## config.mk

```make
export PLATFORM = ihp-sg13g2
export DESIGN_NAME = sr_pulse_driver
export DESIGN_NICKNAME = d
export VERILOG_FILES = /design/src/rtl/sr_pulse_driver.sv
export SDC_FILE = /design/constraint.sdc
export NUM_CORES = 1
export LEC_CHECK = 0
export ABC_AREA = 0
export BUFFER_PORTS_ARGS = -buffer_cell sg13g2_buf_4
export CAP_MARGIN = 0
export CORE_AREA = 25 25 88 91
export DETAILED_ROUTE_END_ITERATION = 10
export DIE_AREA = 0 0 113 116
export MAX_ROUTING_LAYER = Metal4
export SLEW_MARGIN = 20
export SYNTH_ARGS = -nofsm -noshare
export SYNTH_HDL_FRONTEND = slang
export SYNTH_SLANG_ARGS = --single-unit
```

## constraint.sdc

```tcl
create_clock -name clk -period 1.4 [get_ports clk]
set_input_delay 0.14 -clock clk [delete_from_list [all_inputs] [get_ports clk]]
set_output_delay 0.14 -clock clk [all_outputs]
set_load 0.05 [all_outputs]
```

## src/rtl/sr_pulse_driver.sv

```systemverilog
// Set/reset latch pulse driver: turns level requests into timed, exclusive S/R pulses
// followed by an idle gap. Optional fb_q readback check is enabled by SR_READBACK_CHECK_EN.
module sr_pulse_driver #(
  parameter int PULSE_W = 4,
  parameter int GAP_W   = 2
) (
  input  logic clk,
  input  logic rst,
  input  logic req_valid,
  input  logic req_level,
  output logic req_ready,
  output logic S,
  output logic R,
  output logic q_exp,
  output logic q_known,
  output logic busy,
  input  logic fb_q,
  output logic err
);

  localparam int MAXW = (PULSE_W > GAP_W) ? PULSE_W : GAP_W;
  localparam int CW   = (MAXW < 1) ? 1 : $clog2(MAXW + 1);
  localparam logic [CW-1:0] PULSE_LOAD = CW'(PULSE_W - 1);
  localparam logic [CW-1:0] GAP_LOAD   = CW'((GAP_W > 0) ? (GAP_W - 1) : 0);

  typedef enum logic [1:0] {IDLE, PULSE, GAP} state_t;

  state_t        state_q, state_d;
  logic [CW-1:0] cnt_q, cnt_d;
  logic          level_q, level_d;
  logic          s_q, s_d;
  logic          r_q, r_d;
  logic          qexp_q, qexp_d;
  logic          qknown_q, qknown_d;
  logic          busy_q, busy_d;
  logic          ret_idle;

  always_comb begin
    state_d  = state_q;
    cnt_d    = cnt_q;
    level_d  = level_q;
    s_d      = s_q;
    r_d      = r_q;
    qexp_d   = qexp_q;
    qknown_d = qknown_q;
    ret_idle = 1'b0;
    case (state_q)
      IDLE: begin
        // A request matching a known latch level needs no pulse.
        if (req_valid && !(qknown_q && (req_level == qexp_q))) begin
          state_d = PULSE;
          cnt_d   = PULSE_LOAD;
          level_d = req_level;
          s_d     = req_level;
          r_d     = ~req_level;
        end
      end
      PULSE: begin
        if (cnt_q == '0) begin
          s_d      = 1'b0;
          r_d      = 1'b0;
          qexp_d   = level_q;
          qknown_d = 1'b1;
          if (GAP_W == 0) begin
            state_d  = IDLE;
            ret_idle = 1'b1;
          end else begin
            state_d = GAP;
            cnt_d   = GAP_LOAD;
          end
        end else begin
          cnt_d = cnt_q - 1'b1;
        end
      end
      GAP: begin
        if (cnt_q == '0) begin
          state_d  = IDLE;
          ret_idle = 1'b1;
        end else begin
          cnt_d = cnt_q - 1'b1;
        end
      end
      default: begin
        state_d = IDLE;
        s_d     = 1'b0;
        r_d     = 1'b0;
      end
    endcase
    busy_d = (state_d != IDLE);
  end

  always_ff @(posedge clk or posedge rst) begin
    if (rst) begin
      state_q  <= IDLE;
      cnt_q    <= '0;
      level_q  <= 1'b0;
      s_q      <= 1'b0;
      r_q      <= 1'b0;
      qexp_q   <= 1'b0;
      qknown_q <= 1'b0;
      busy_q   <= 1'b0;
    end else begin
      state_q  <= state_d;
      cnt_q    <= cnt_d;
      level_q  <= level_d;
      s_q      <= s_d;
      r_q      <= r_d;
      qexp_q   <= qexp_d;
      qknown_q <= qknown_d;
      busy_q   <= busy_d;
    end
  end

  assign req_ready = (state_q == IDLE);
  assign S         = s_q;
  assign R         = r_q;
  assign q_exp     = qexp_q;
  assign q_known   = qknown_q;
  assign busy      = busy_q;

`ifdef SR_READBACK_CHECK_EN
  logic err_q;

  // level_q is compared rather than qexp_q since with GAP_W==0 both update on the same edge.
  always_ff @(posedge clk or posedge rst) begin
    if (rst) begin
      err_q <= 1'b0;
    end else if (ret_idle && (fb_q != level_q)) begin
      err_q <= 1'b1;
    end
  end

  assign err = err_q;
`else
  logic unused_readback;
  assign unused_readback = fb_q ^ ret_idle;
  assign err = 1'b0;
`endif

endmodule

```

==> reports/metrics.cfg, run 1 <==
[synthesis]
netlist_area_sq_um=933
synthCells=55
synth_cell_types=19
seq_area_frac_synth=0.578
avgSynthCellArea_sq_um=17.0
syn_nets=60
synth-seq-cells=11
yosysWarnings=1

[sta]
period_needed_ps=910
hold_slack_ps=176
finClkSkew_ps=8.86
worst_pin_slew_ps=225
finalHoldViolCount=0
max_freq_ghz=1.10
slew_headroom=0.910
drv_fanout=0
tns_ps=0
rsz0062_at_grt=no
slew_violations=0
finalSetupViolations=0
fin_crit_sh=0.650

[clock_network]
cts_tree=done
cts_root_buffer=buf_2
holdBufCountCts=0
cts_resized=0
insertion_delay_ps=170
cts.sinks=11
clockBufferDepth=2
cts-buffers-inserted=3
clk_transition_reported_paths_ps=70
cts_setup_buffers=0
cts_max_level=1

[floorplanning]
fp-row-count=17
start_util=0.233
fp.dieW_um=113
nWellTaps=0
die_h_um=116
pin_count=12
fp.dieArea_sq_um=13100
core_area_sq_um=4010

[setup_path]
arrival_ps=950
end_kind=flop
crit_fanout=6
path_class=flop to flop
cp-start-kind=flop
required_ps=1440

[detailed_routing]
avgViaCountPerCell=5.46
vias=371
drtPass1Iterations=3
routedWlPerCell_um=22.6
drtAntennaViolNets=0
drt_iter0_drc=20
drt-total-wl_um=1540
drc=0

[placement]
port_buffers=9
place_congestion=0.602
post_dp_cell_area_sq_um=1060
dpl.hpwl_um=1230
dp.cells=64

[power]
power_leakage_uw=0.188
clkPwrFrac=0.083
p_int_uw=850
pwr-share-seq=0.539
p_per_area_nw_per_um2=1190
sw_frac_of_total=0.346
power.switching_uw=451
comb_power_share=0.378
ir_worst_vdd_mv=2.80

[grt]
grt_pass1_wl_um=2530
grtUsagemetal4=0
grt_use_metal2=0.0436
grt.total_usage=0.0251
first_global_vias=402
antenna_found_initial=0
grt_use_metal3=0.0302
grt.overflow.total=0
busiest_layer=Metal2
grt_max_degree=9

[cells_and_area]
final_nets=74
fin_cells=68
fin_area_sq_um=1100
area_growth_syn_to_layout_pct=17.5
antennaDiodeCount=0
fillers=272
layout-drive-gt1-share=0.221

[run_status]
outcome=finished clean

[flow_run]
drv_cap=0

[worst_hold_path]
hold_class=input port to flop

==> layout make-up <==
| cell class | instances | area, sq um | share of cell area |
|---|---|---|---|
| flip-flops and latches | 11 | 539 | 0.492 |
| multi-input cells | 35 | 341 | 0.311 |
| repair buffers | 10 | 138 | 0.126 |
| inverters | 7 | 38.1 | 0.0348 |
| clock buffers | 3 | 27.2 | 0.0248 |
| tie cells | 1 | 7.26 | 0.00662 |
| clock inverters | 1 | 5.44 | 0.00497 |
==> sequential cells by signal, summed over array words and instances (netlist names) <==
| name | flops |
|---|---|
| q_exp | 1 |
| busy | 1 |
| state_q | 2 |
| level_q | 1 |
| S | 1 |
| R | 1 |
| cnt_q | 3 |
| q_known | 1 |
==> synth_stat cells, drive strengths merged <==
master  number  area [sq um]
or3          1          12.7
nor2         1          10.9
dfrbpq      11           539
inv          7          38.1
a21oi        2          23.6
o21ai       10          90.7
nor3         4          43.5
nand3b       1          12.7
xnor2        2          29.0
nand4        1          10.9
buf          1          7.26
nor2b        2          18.1
nand2        7          50.8
tielo        1          7.26
nand2b       2          18.1
nor4         1          10.9
or2          1          9.07
==> cell families after synthesis <==
logic type	share of synthesized area
other	0.00778
flip-flops	0.578
AO/OA/AOI/OAI	0.123
AND/OR/NAND/NOR	0.212
XOR/XNOR	0.0311
buffers and inverters	0.0486
==> worst paths after layout <==
path	start	endpoint	slack [ps]	cells past startpoint
min in group asynchronous	rst	q_exp	230	2
max in group asynchronous	rst	R	860	3
worst min-delay path	req_level	S	180	3
worst max register to register	cnt_q[0]	q_exp	490	3
worst max-delay path	cnt_q[0]	q_exp	490	3
worst min register to register	S	S	300	2
==> critical path, cell delays in order (launching register included) <==
cell and delay [ps]:
dfrbpq_1 230, nor3_2 200, nand3b_1 230, o21ai_1 120
==> placed cells by master (no fill, tap or decap), drive strengths merged <==
master  synthesis  layout
a21oi           2       2
buf             1      13
dfrbpq         11      11
inv             7       8
nand2           7       7
nand2b          2       2
nand3b          1       1
nand4           1       1
nor2            1       1
nor2b           2       2
nor3            4       4
nor4            1       1
o21ai          10      10
or2             1       1
or3             1       1
tielo           1       1
xnor2           2       2
==> stage by stage <==
| stage | setup slack (ps) | utilization | power [uW] |
|---|---|---|---|
| floorplan | 496 | - | 1040 |
| global placement | 546 | 0.265 | 1190 |
| detailed placement | 507 | 0.265 | 1210 |
| CTS | 487 | 0.273 | 1310 |
| global route | 393 | 0.273 | 1380 |
| finish | 490 | 0.273 | 1300 |
==> routing by layer <==
metal   vias to the layer above  wire (um)
Metal2                      154        879
Metal4                        0         10
Metal1                      215          -
Metal5                        -          0
Metal3                        2        649
==> power groups by stage <==
stage	sequential [uW]	clock [uW]	combinational [uW]
after CTS	700	110	499
after detailed placement	709	0	497
after floorplan	787	0	253
after global routing	714	122	548
after global placement	703	0	488
final	700	108	492
No activity file was read; power rests on OpenSTA's default activity.
==> inputs of run 2 (changes only) <==
ABC_AREA = 1   (was 0)
clock period = 0.9 ns   (was 1.4 ns; I/O delays follow)
==> run 2 against run 1 <==
Sequential share of layout area decreased by 5.4 points; register-to-register slack got worse by 440 ps; die area unchanged; synthesized area increased by 8.8%; global-route usage increased by 0.43 points; fmax increased by 7.5%; via count increased by 11%; first-iteration DRC count increased by 45%; worst hold slack got worse by 58 ps; critical path type unchanged; largest power group unchanged; highest routed layer is now Metal3.
==> reports/metrics.cfg, run 2 <==
[grt]
grt.overflow.total=0  ; unchanged
grt.total_usage=0.0294  ; +0.00432
grt_max_degree=8  ; -1
antenna_found_initial=0  ; unchanged
first_global_vias=453  ; +13%
grt_pass1_wl_um=2970  ; +17%

[synthesis]
synth.most_common_cell=nand2_1
yosysWarnings=1  ; unchanged
synthCells=66  ; +20%
synthTopCellsByCount=nand2_1, dfrbpq_1, nand2_2, nand3_1, inv_1
syn_nets=71  ; +18%
seq_area_frac_synth=0.531  ; -0.0465
yosysTopAreaCell=dfrbpq_1
synth_area_leaders=dfrbpq_1, nand2_1, nand2_2, nand3_1, o21ai_1
netlist_area_sq_um=1010  ; +8.8%
synth-seq-cells=11  ; unchanged
avgSynthCellArea_sq_um=15.4  ; -9.4%
synthFlopType=dfrbpq_1
synth.top_cell.area_share=0.531  ; -0.0465
synth_cell_types=19  ; unchanged

[cells_and_area]
largest_reg_flops=3  ; unchanged
layout-drive-gt1-share=0.429  ; +0.208
top_regs=cnt_q x3, state_q x2
top_register=cnt_q
final_cell_mix=nand2_1, nand2_2, buf_4
antennaDiodeCount=0  ; unchanged
fin_util=0.310  ; +0.0371
fin_area_sq_um=1240  ; +14%
layout_commonest_cell=nand2_1
final_nets=90  ; +22%
area_growth_syn_to_layout_pct=22.7

[setup_path]
rrSetupSlack_ps=50  ; -440 ps
required_ps=960  ; -480 ps
reg2reg_from=q_exp
end_kind=flop
arrival_ps=910  ; -40 ps
worstRegToRegCells=9  ; +6
r2r_end=cnt_q[0]
crit_path_start=q_exp
critPathCapture=cnt_q[0]
crit_fanout=4  ; -2
cp-start-kind=flop
path_class=flop to flop

[placement]
place_congestion=0.601  ; -0.25%
post_dp_cell_area_sq_um=1160  ; +8.9%
port_buffers=9  ; unchanged
dp_slack_ps=40.7  ; -466 ps
dpl.hpwl_um=1460  ; +19%

[clock_network]
clockBufferDepth=2  ; unchanged
cts_max_level=1  ; unchanged
holdBufCountCts=0  ; unchanged
insertion_delay_ps=170  ; about the same
cts-buffers-inserted=3  ; unchanged
clk_transition_reported_paths_ps=80  ; about the same
cts_tree=done
cts.sinks=11  ; unchanged
cts_root_buffer=buf_2

[sta]
worst_pin_slew_ps=143  ; -81.2 ps
finClkSkew_ps=10.4  ; +1.57 ps
finalSetupViolations=0  ; unchanged
hold_slack_ps=118  ; -57.6 ps
drv_fanout=0  ; unchanged
fin_ws_ps=53.1  ; -437 ps
finalHoldViolCount=0  ; unchanged
max_freq_ghz=1.18  ; +7.5%
fin_crit_sh=0.941  ; +0.291
slew_violations=0  ; unchanged
slew_headroom=0.943  ; +0.0324
rsz0062_at_grt=yes
period_needed_ps=847  ; -63.4 ps

[detailed_routing]
routedWlPerCell_um=21.8  ; -3.8%
wl_metal4_um=0  ; -100%
drtPass1Iterations=3  ; unchanged
routed-wl-metal3_um=700  ; +7.9%
avgViaCountPerCell=4.89  ; -10%
drtAntennaViolNets=0  ; unchanged
drc=0  ; unchanged
drt-total-wl_um=1830  ; +19%
vias=411  ; +11%
wl_metal2_um=1130  ; +28%
drt_iter0_drc=29  ; +45%

[run_status]
outcome=finished clean

[floorplanning]
core_area_sq_um=4010  ; unchanged
fp.dieArea_sq_um=13100  ; unchanged
nWellTaps=0  ; unchanged
start_util=0.253  ; +0.0204
fp.dieW_um=113  ; unchanged
fp-row-count=17  ; unchanged
die_h_um=116  ; unchanged
pin_count=12  ; unchanged

[power]
ir_worst_vdd_mv=7.63  ; +170%
power_leakage_uw=0.177  ; -5.5%
p_per_area_nw_per_um2=1670  ; +40%
p_total_uw=2070  ; +60%

[worst_hold_path]
hold_class=input port to flop

[flow_run]
drv_cap=0  ; unchanged

run 2: layout make-up:
type | count | area, sq um
clock inverters | 1 | 5.44
tie cells | 1 | 7.26
flip-flops and latches | 11 | 544
clock buffers | 3 | 27.2
multi-input cells | 46 | 441
inverters | 7 | 43.5
repair buffers | 15 | 176
fillers | 282 | 2770
run 2: worst min path at each step:
stage,from,endpoint,slack [ps],depth (start not counted)
3_5_place_dp,S,S,280,2
2_1_floorplan,req_level,level_q,200,2
4_1_cts,req_level,level_q,110,3
5_1_grt,req_level,S,110,3
6_report,req_level,level_q,120,3
3_3_place_gp,S,S,280,2
run 2: power breakdown:
| group | switching (uW) | internal (uW) |
|---|---|---|
| combinational | 531 | 341 |
| clock | 110 | 70.2 |
| sequential | 91.2 | 930 |
| total | 733 | 1340 |
run 2: cells by family after synthesis:
logic type	count (synthesis)	share of synthesized area
other cells	1	0.00716
simple gates	38	0.327
compound gates	7	0.0716
xor+xnor	1	0.0143
buf+inv	8	0.0483
flops	11	0.531
run 2: worst max-delay path: stages (launching register included):
cell      delay [ps]
dfrbpq_2         230
inv_2             30
nand2_2           30
nand3_1           90
nand2_2           70
nand2_2           50
nand2_2           60
nand2_2           90
nand2_2           50
nand2_2           40
run 2: through the flow:
step,setup TNS [ps],cells
4_1_cts,0,80
6_report,0,84
3_5_place_dp,0,76
2_1_floorplan,0,66
5_1_grt,-15.2,84
3_3_place_gp,0,76
run 2: timing repair:
action                                 4_1_cts  5_1_grt
endpoints found under the hold margin        0        0
setup endpoints to repair                    0        7
setup buffers                                0        4
gates resized for setup                      0        9
run 2: routing by layer:
layer / track usage / vias to the layer above / part of all wire
Metal2: 0.0566 / 162 / 0.62
Metal5: - / - / 0
Metal1: - / 249 / -
Metal4: 0 / 0 / 0
Metal3: 0.0311 / 0 / 0.38
==> inputs of run 3 (changes only) <==
clock period = 0.8 ns   (was 0.9 ns; I/O delays follow)
==> run 3 against run 2 <==
The run now ends with negative setup slack unresolved; via count is 15% higher; combinational power grew 31%; count of clock-buffer cells in the layout stayed put; worst hold slack gained 14 ps; cell area rose by 6.0%; critical path type unchanged; critical endpoint is now level_q.
==> reports/metrics.cfg, run 3 (synthesis results as in run 2) <==
[sta]
rsz0062_at_grt=yes
fin_ws_ps=-40.1  ; -93.1 ps
worst_pin_slew_ps=160  ; +16.1 ps
slew_headroom=0.936  ; -0.00643
drv_fanout=0  ; unchanged
finalSetupViolations=7  ; +7
tns_ps=-157  ; -157 ps
fin_crit_sh=1.05  ; +0.109
finalHoldViolCount=0  ; unchanged
max_freq_ghz=1.19  ; +0.82%
slew_violations=0  ; unchanged
period_needed_ps=840  ; -6.88 ps
finClkSkew_ps=7.99  ; -2.44 ps

[clock_network]
cts_tree=done
insertion_delay_ps=170  ; about the same
cts.sinks=11  ; unchanged
clockBufferDepth=2  ; unchanged
cts-buffers-inserted=3  ; unchanged
cts_max_level=1  ; unchanged
clk_transition_reported_paths_ps=70  ; about the same
cts_root_buffer=buf_2

[detailed_routing]
drc=0  ; unchanged
avgViaCountPerCell=5.20  ; +6.2%
vias=473  ; +15%
routedWlPerCell_um=21.1  ; -3.2%
wl_metal2_um=1060  ; -6.2%
drtAntennaViolNets=0  ; unchanged
drtPass1Iterations=4  ; +1
drt-total-wl_um=1920  ; +4.9%
routed-wl-metal3_um=827  ; +18%
drt_iter0_drc=26  ; -10%
wl_metal4_um=32  ; +32 um

[cells_and_area]
layout-drive-gt1-share=0.418  ; -0.0110
fin_util=0.329  ; +0.0186
final_cell_mix=nand2_2, nand2_1, buf_1
fin_cells=91  ; +8.3%
largest_reg_flops=3  ; unchanged
top_register=cnt_q
layout_commonest_cell=nand2_2
final_nets=97  ; +7.8%
top_regs=cnt_q x3, state_q x2
antennaDiodeCount=0  ; unchanged
area_growth_syn_to_layout_pct=30.1

[placement]
port_buffers=9  ; unchanged
place_congestion=0.635  ; +5.7%
dp.cells=79  ; +3.9%
dpl.hpwl_um=1430  ; -1.8%
dp_slack_ps=-16.9  ; -57.5 ps

[worst_hold_path]
hold_class=input port to flop

[floorplanning]
die_h_um=116  ; unchanged
start_util=0.253  ; unchanged
nWellTaps=0  ; unchanged
core_area_sq_um=4010  ; unchanged
fp.dieW_um=113  ; unchanged
pin_count=12  ; unchanged
fp.dieArea_sq_um=13100  ; unchanged
fp-row-count=17  ; unchanged

[setup_path]
crit_fanout=3  ; -1
cp-start-kind=flop
end_kind=flop
required_ps=850  ; -110 ps
path_class=flop to flop
arrival_ps=890  ; -20 ps

[power]
power_leakage_uw=0.176  ; -0.91%
sw_frac_of_total=0.356  ; +0.00322
power.switching_uw=881  ; +20%
clkPwrFrac=0.083  ; -0.004
pwr-share-seq=0.458  ; -0.034
p_total_uw=2470  ; +19%
ir_worst_vdd_mv=5.17  ; -32%
p_per_area_nw_per_um2=1870  ; +12%
p_int_uw=1590  ; +19%
comb_power_share=0.459  ; +0.038

[grt]
grt.overflow.total=0  ; unchanged
antenna_found_initial=0  ; unchanged
grt_max_degree=7  ; -1
grt_pass1_wl_um=2900  ; -2.4%
grt.total_usage=0.0275  ; -0.00184
first_global_vias=496  ; +9.5%

[run_status]
violations=negative setup slack
outcome=complete, but fails checks

[flow_run]
drv_cap=0  ; unchanged

## run 3: cell types whose count changed in the layout (fill, tap and decap cells not counted), sizes merged
cell and change:
buf +7
## run 3: path summary, 6_finish.rpt
path | from | end | slack (ps) | cells after the start
setup / recovery | state_q[0] | level_q | -40 | 5
hold / removal | req_level | S | 130 | 3
setup reg to reg | state_q[0] | level_q | -40 | 5
hold reg to reg | S | S | 300 | 2
max in group asynchronous | rst | S | 400 | 3
min in group asynchronous | rst | cnt_q[2] | 220 | 2
## run 3: critical path: stages, from the launching register on
cell      delay, ps
dfrbpq_2        220
buf_2            90
nor2_2           80
nor2b_2         150
nand2_1         110
o21ai_1          70
## run 3: power by group through the flow
stage	combinational, uW	clock (uW)	sequential, uW
after global routing	1250	224	1150
after floorplan	514	0	1300
after CTS	1030	201	1130
after global placement	976	0	1140
after detailed placement	993	0	1140
final	1140	204	1130
## run 3: final cells by class
type	count	area, sq um
clock buffer	3	27.2
clock inverter	1	5.44
fill	271	2690
inverter	7	47.2
multi-input combinational	46	445
sequential	11	544
tie	1	7.26
timing repair buffer	22	243
## run 3: routing by layer
| metal | track usage | share of wire |
|---|---|---|
| Metal2 | 0.0478 | 0.55 |
| Metal3 | 0.0333 | 0.43 |
| Metal4 | 0 | 0.017 |
| Metal5 | - | 0 |
## run 3: repair_timing
action                     CTS  global route
setup endpoints to repair    4             9
pin swaps                    1             4
hold buffers                 0             0
gates resized for setup      0             6
setup buffers                3             5
## run 3: through the flow
| step | area [sq um] | hold slack (ps) |
|---|---|---|
| after floorplan | 1030 | 192 |
| after global placement | 1200 | 282 |
| after global routing | 1320 | 135 |
| final | 1320 | 132 |
| after CTS | 1260 | 129 |
| after detailed placement | 1200 | 288 |
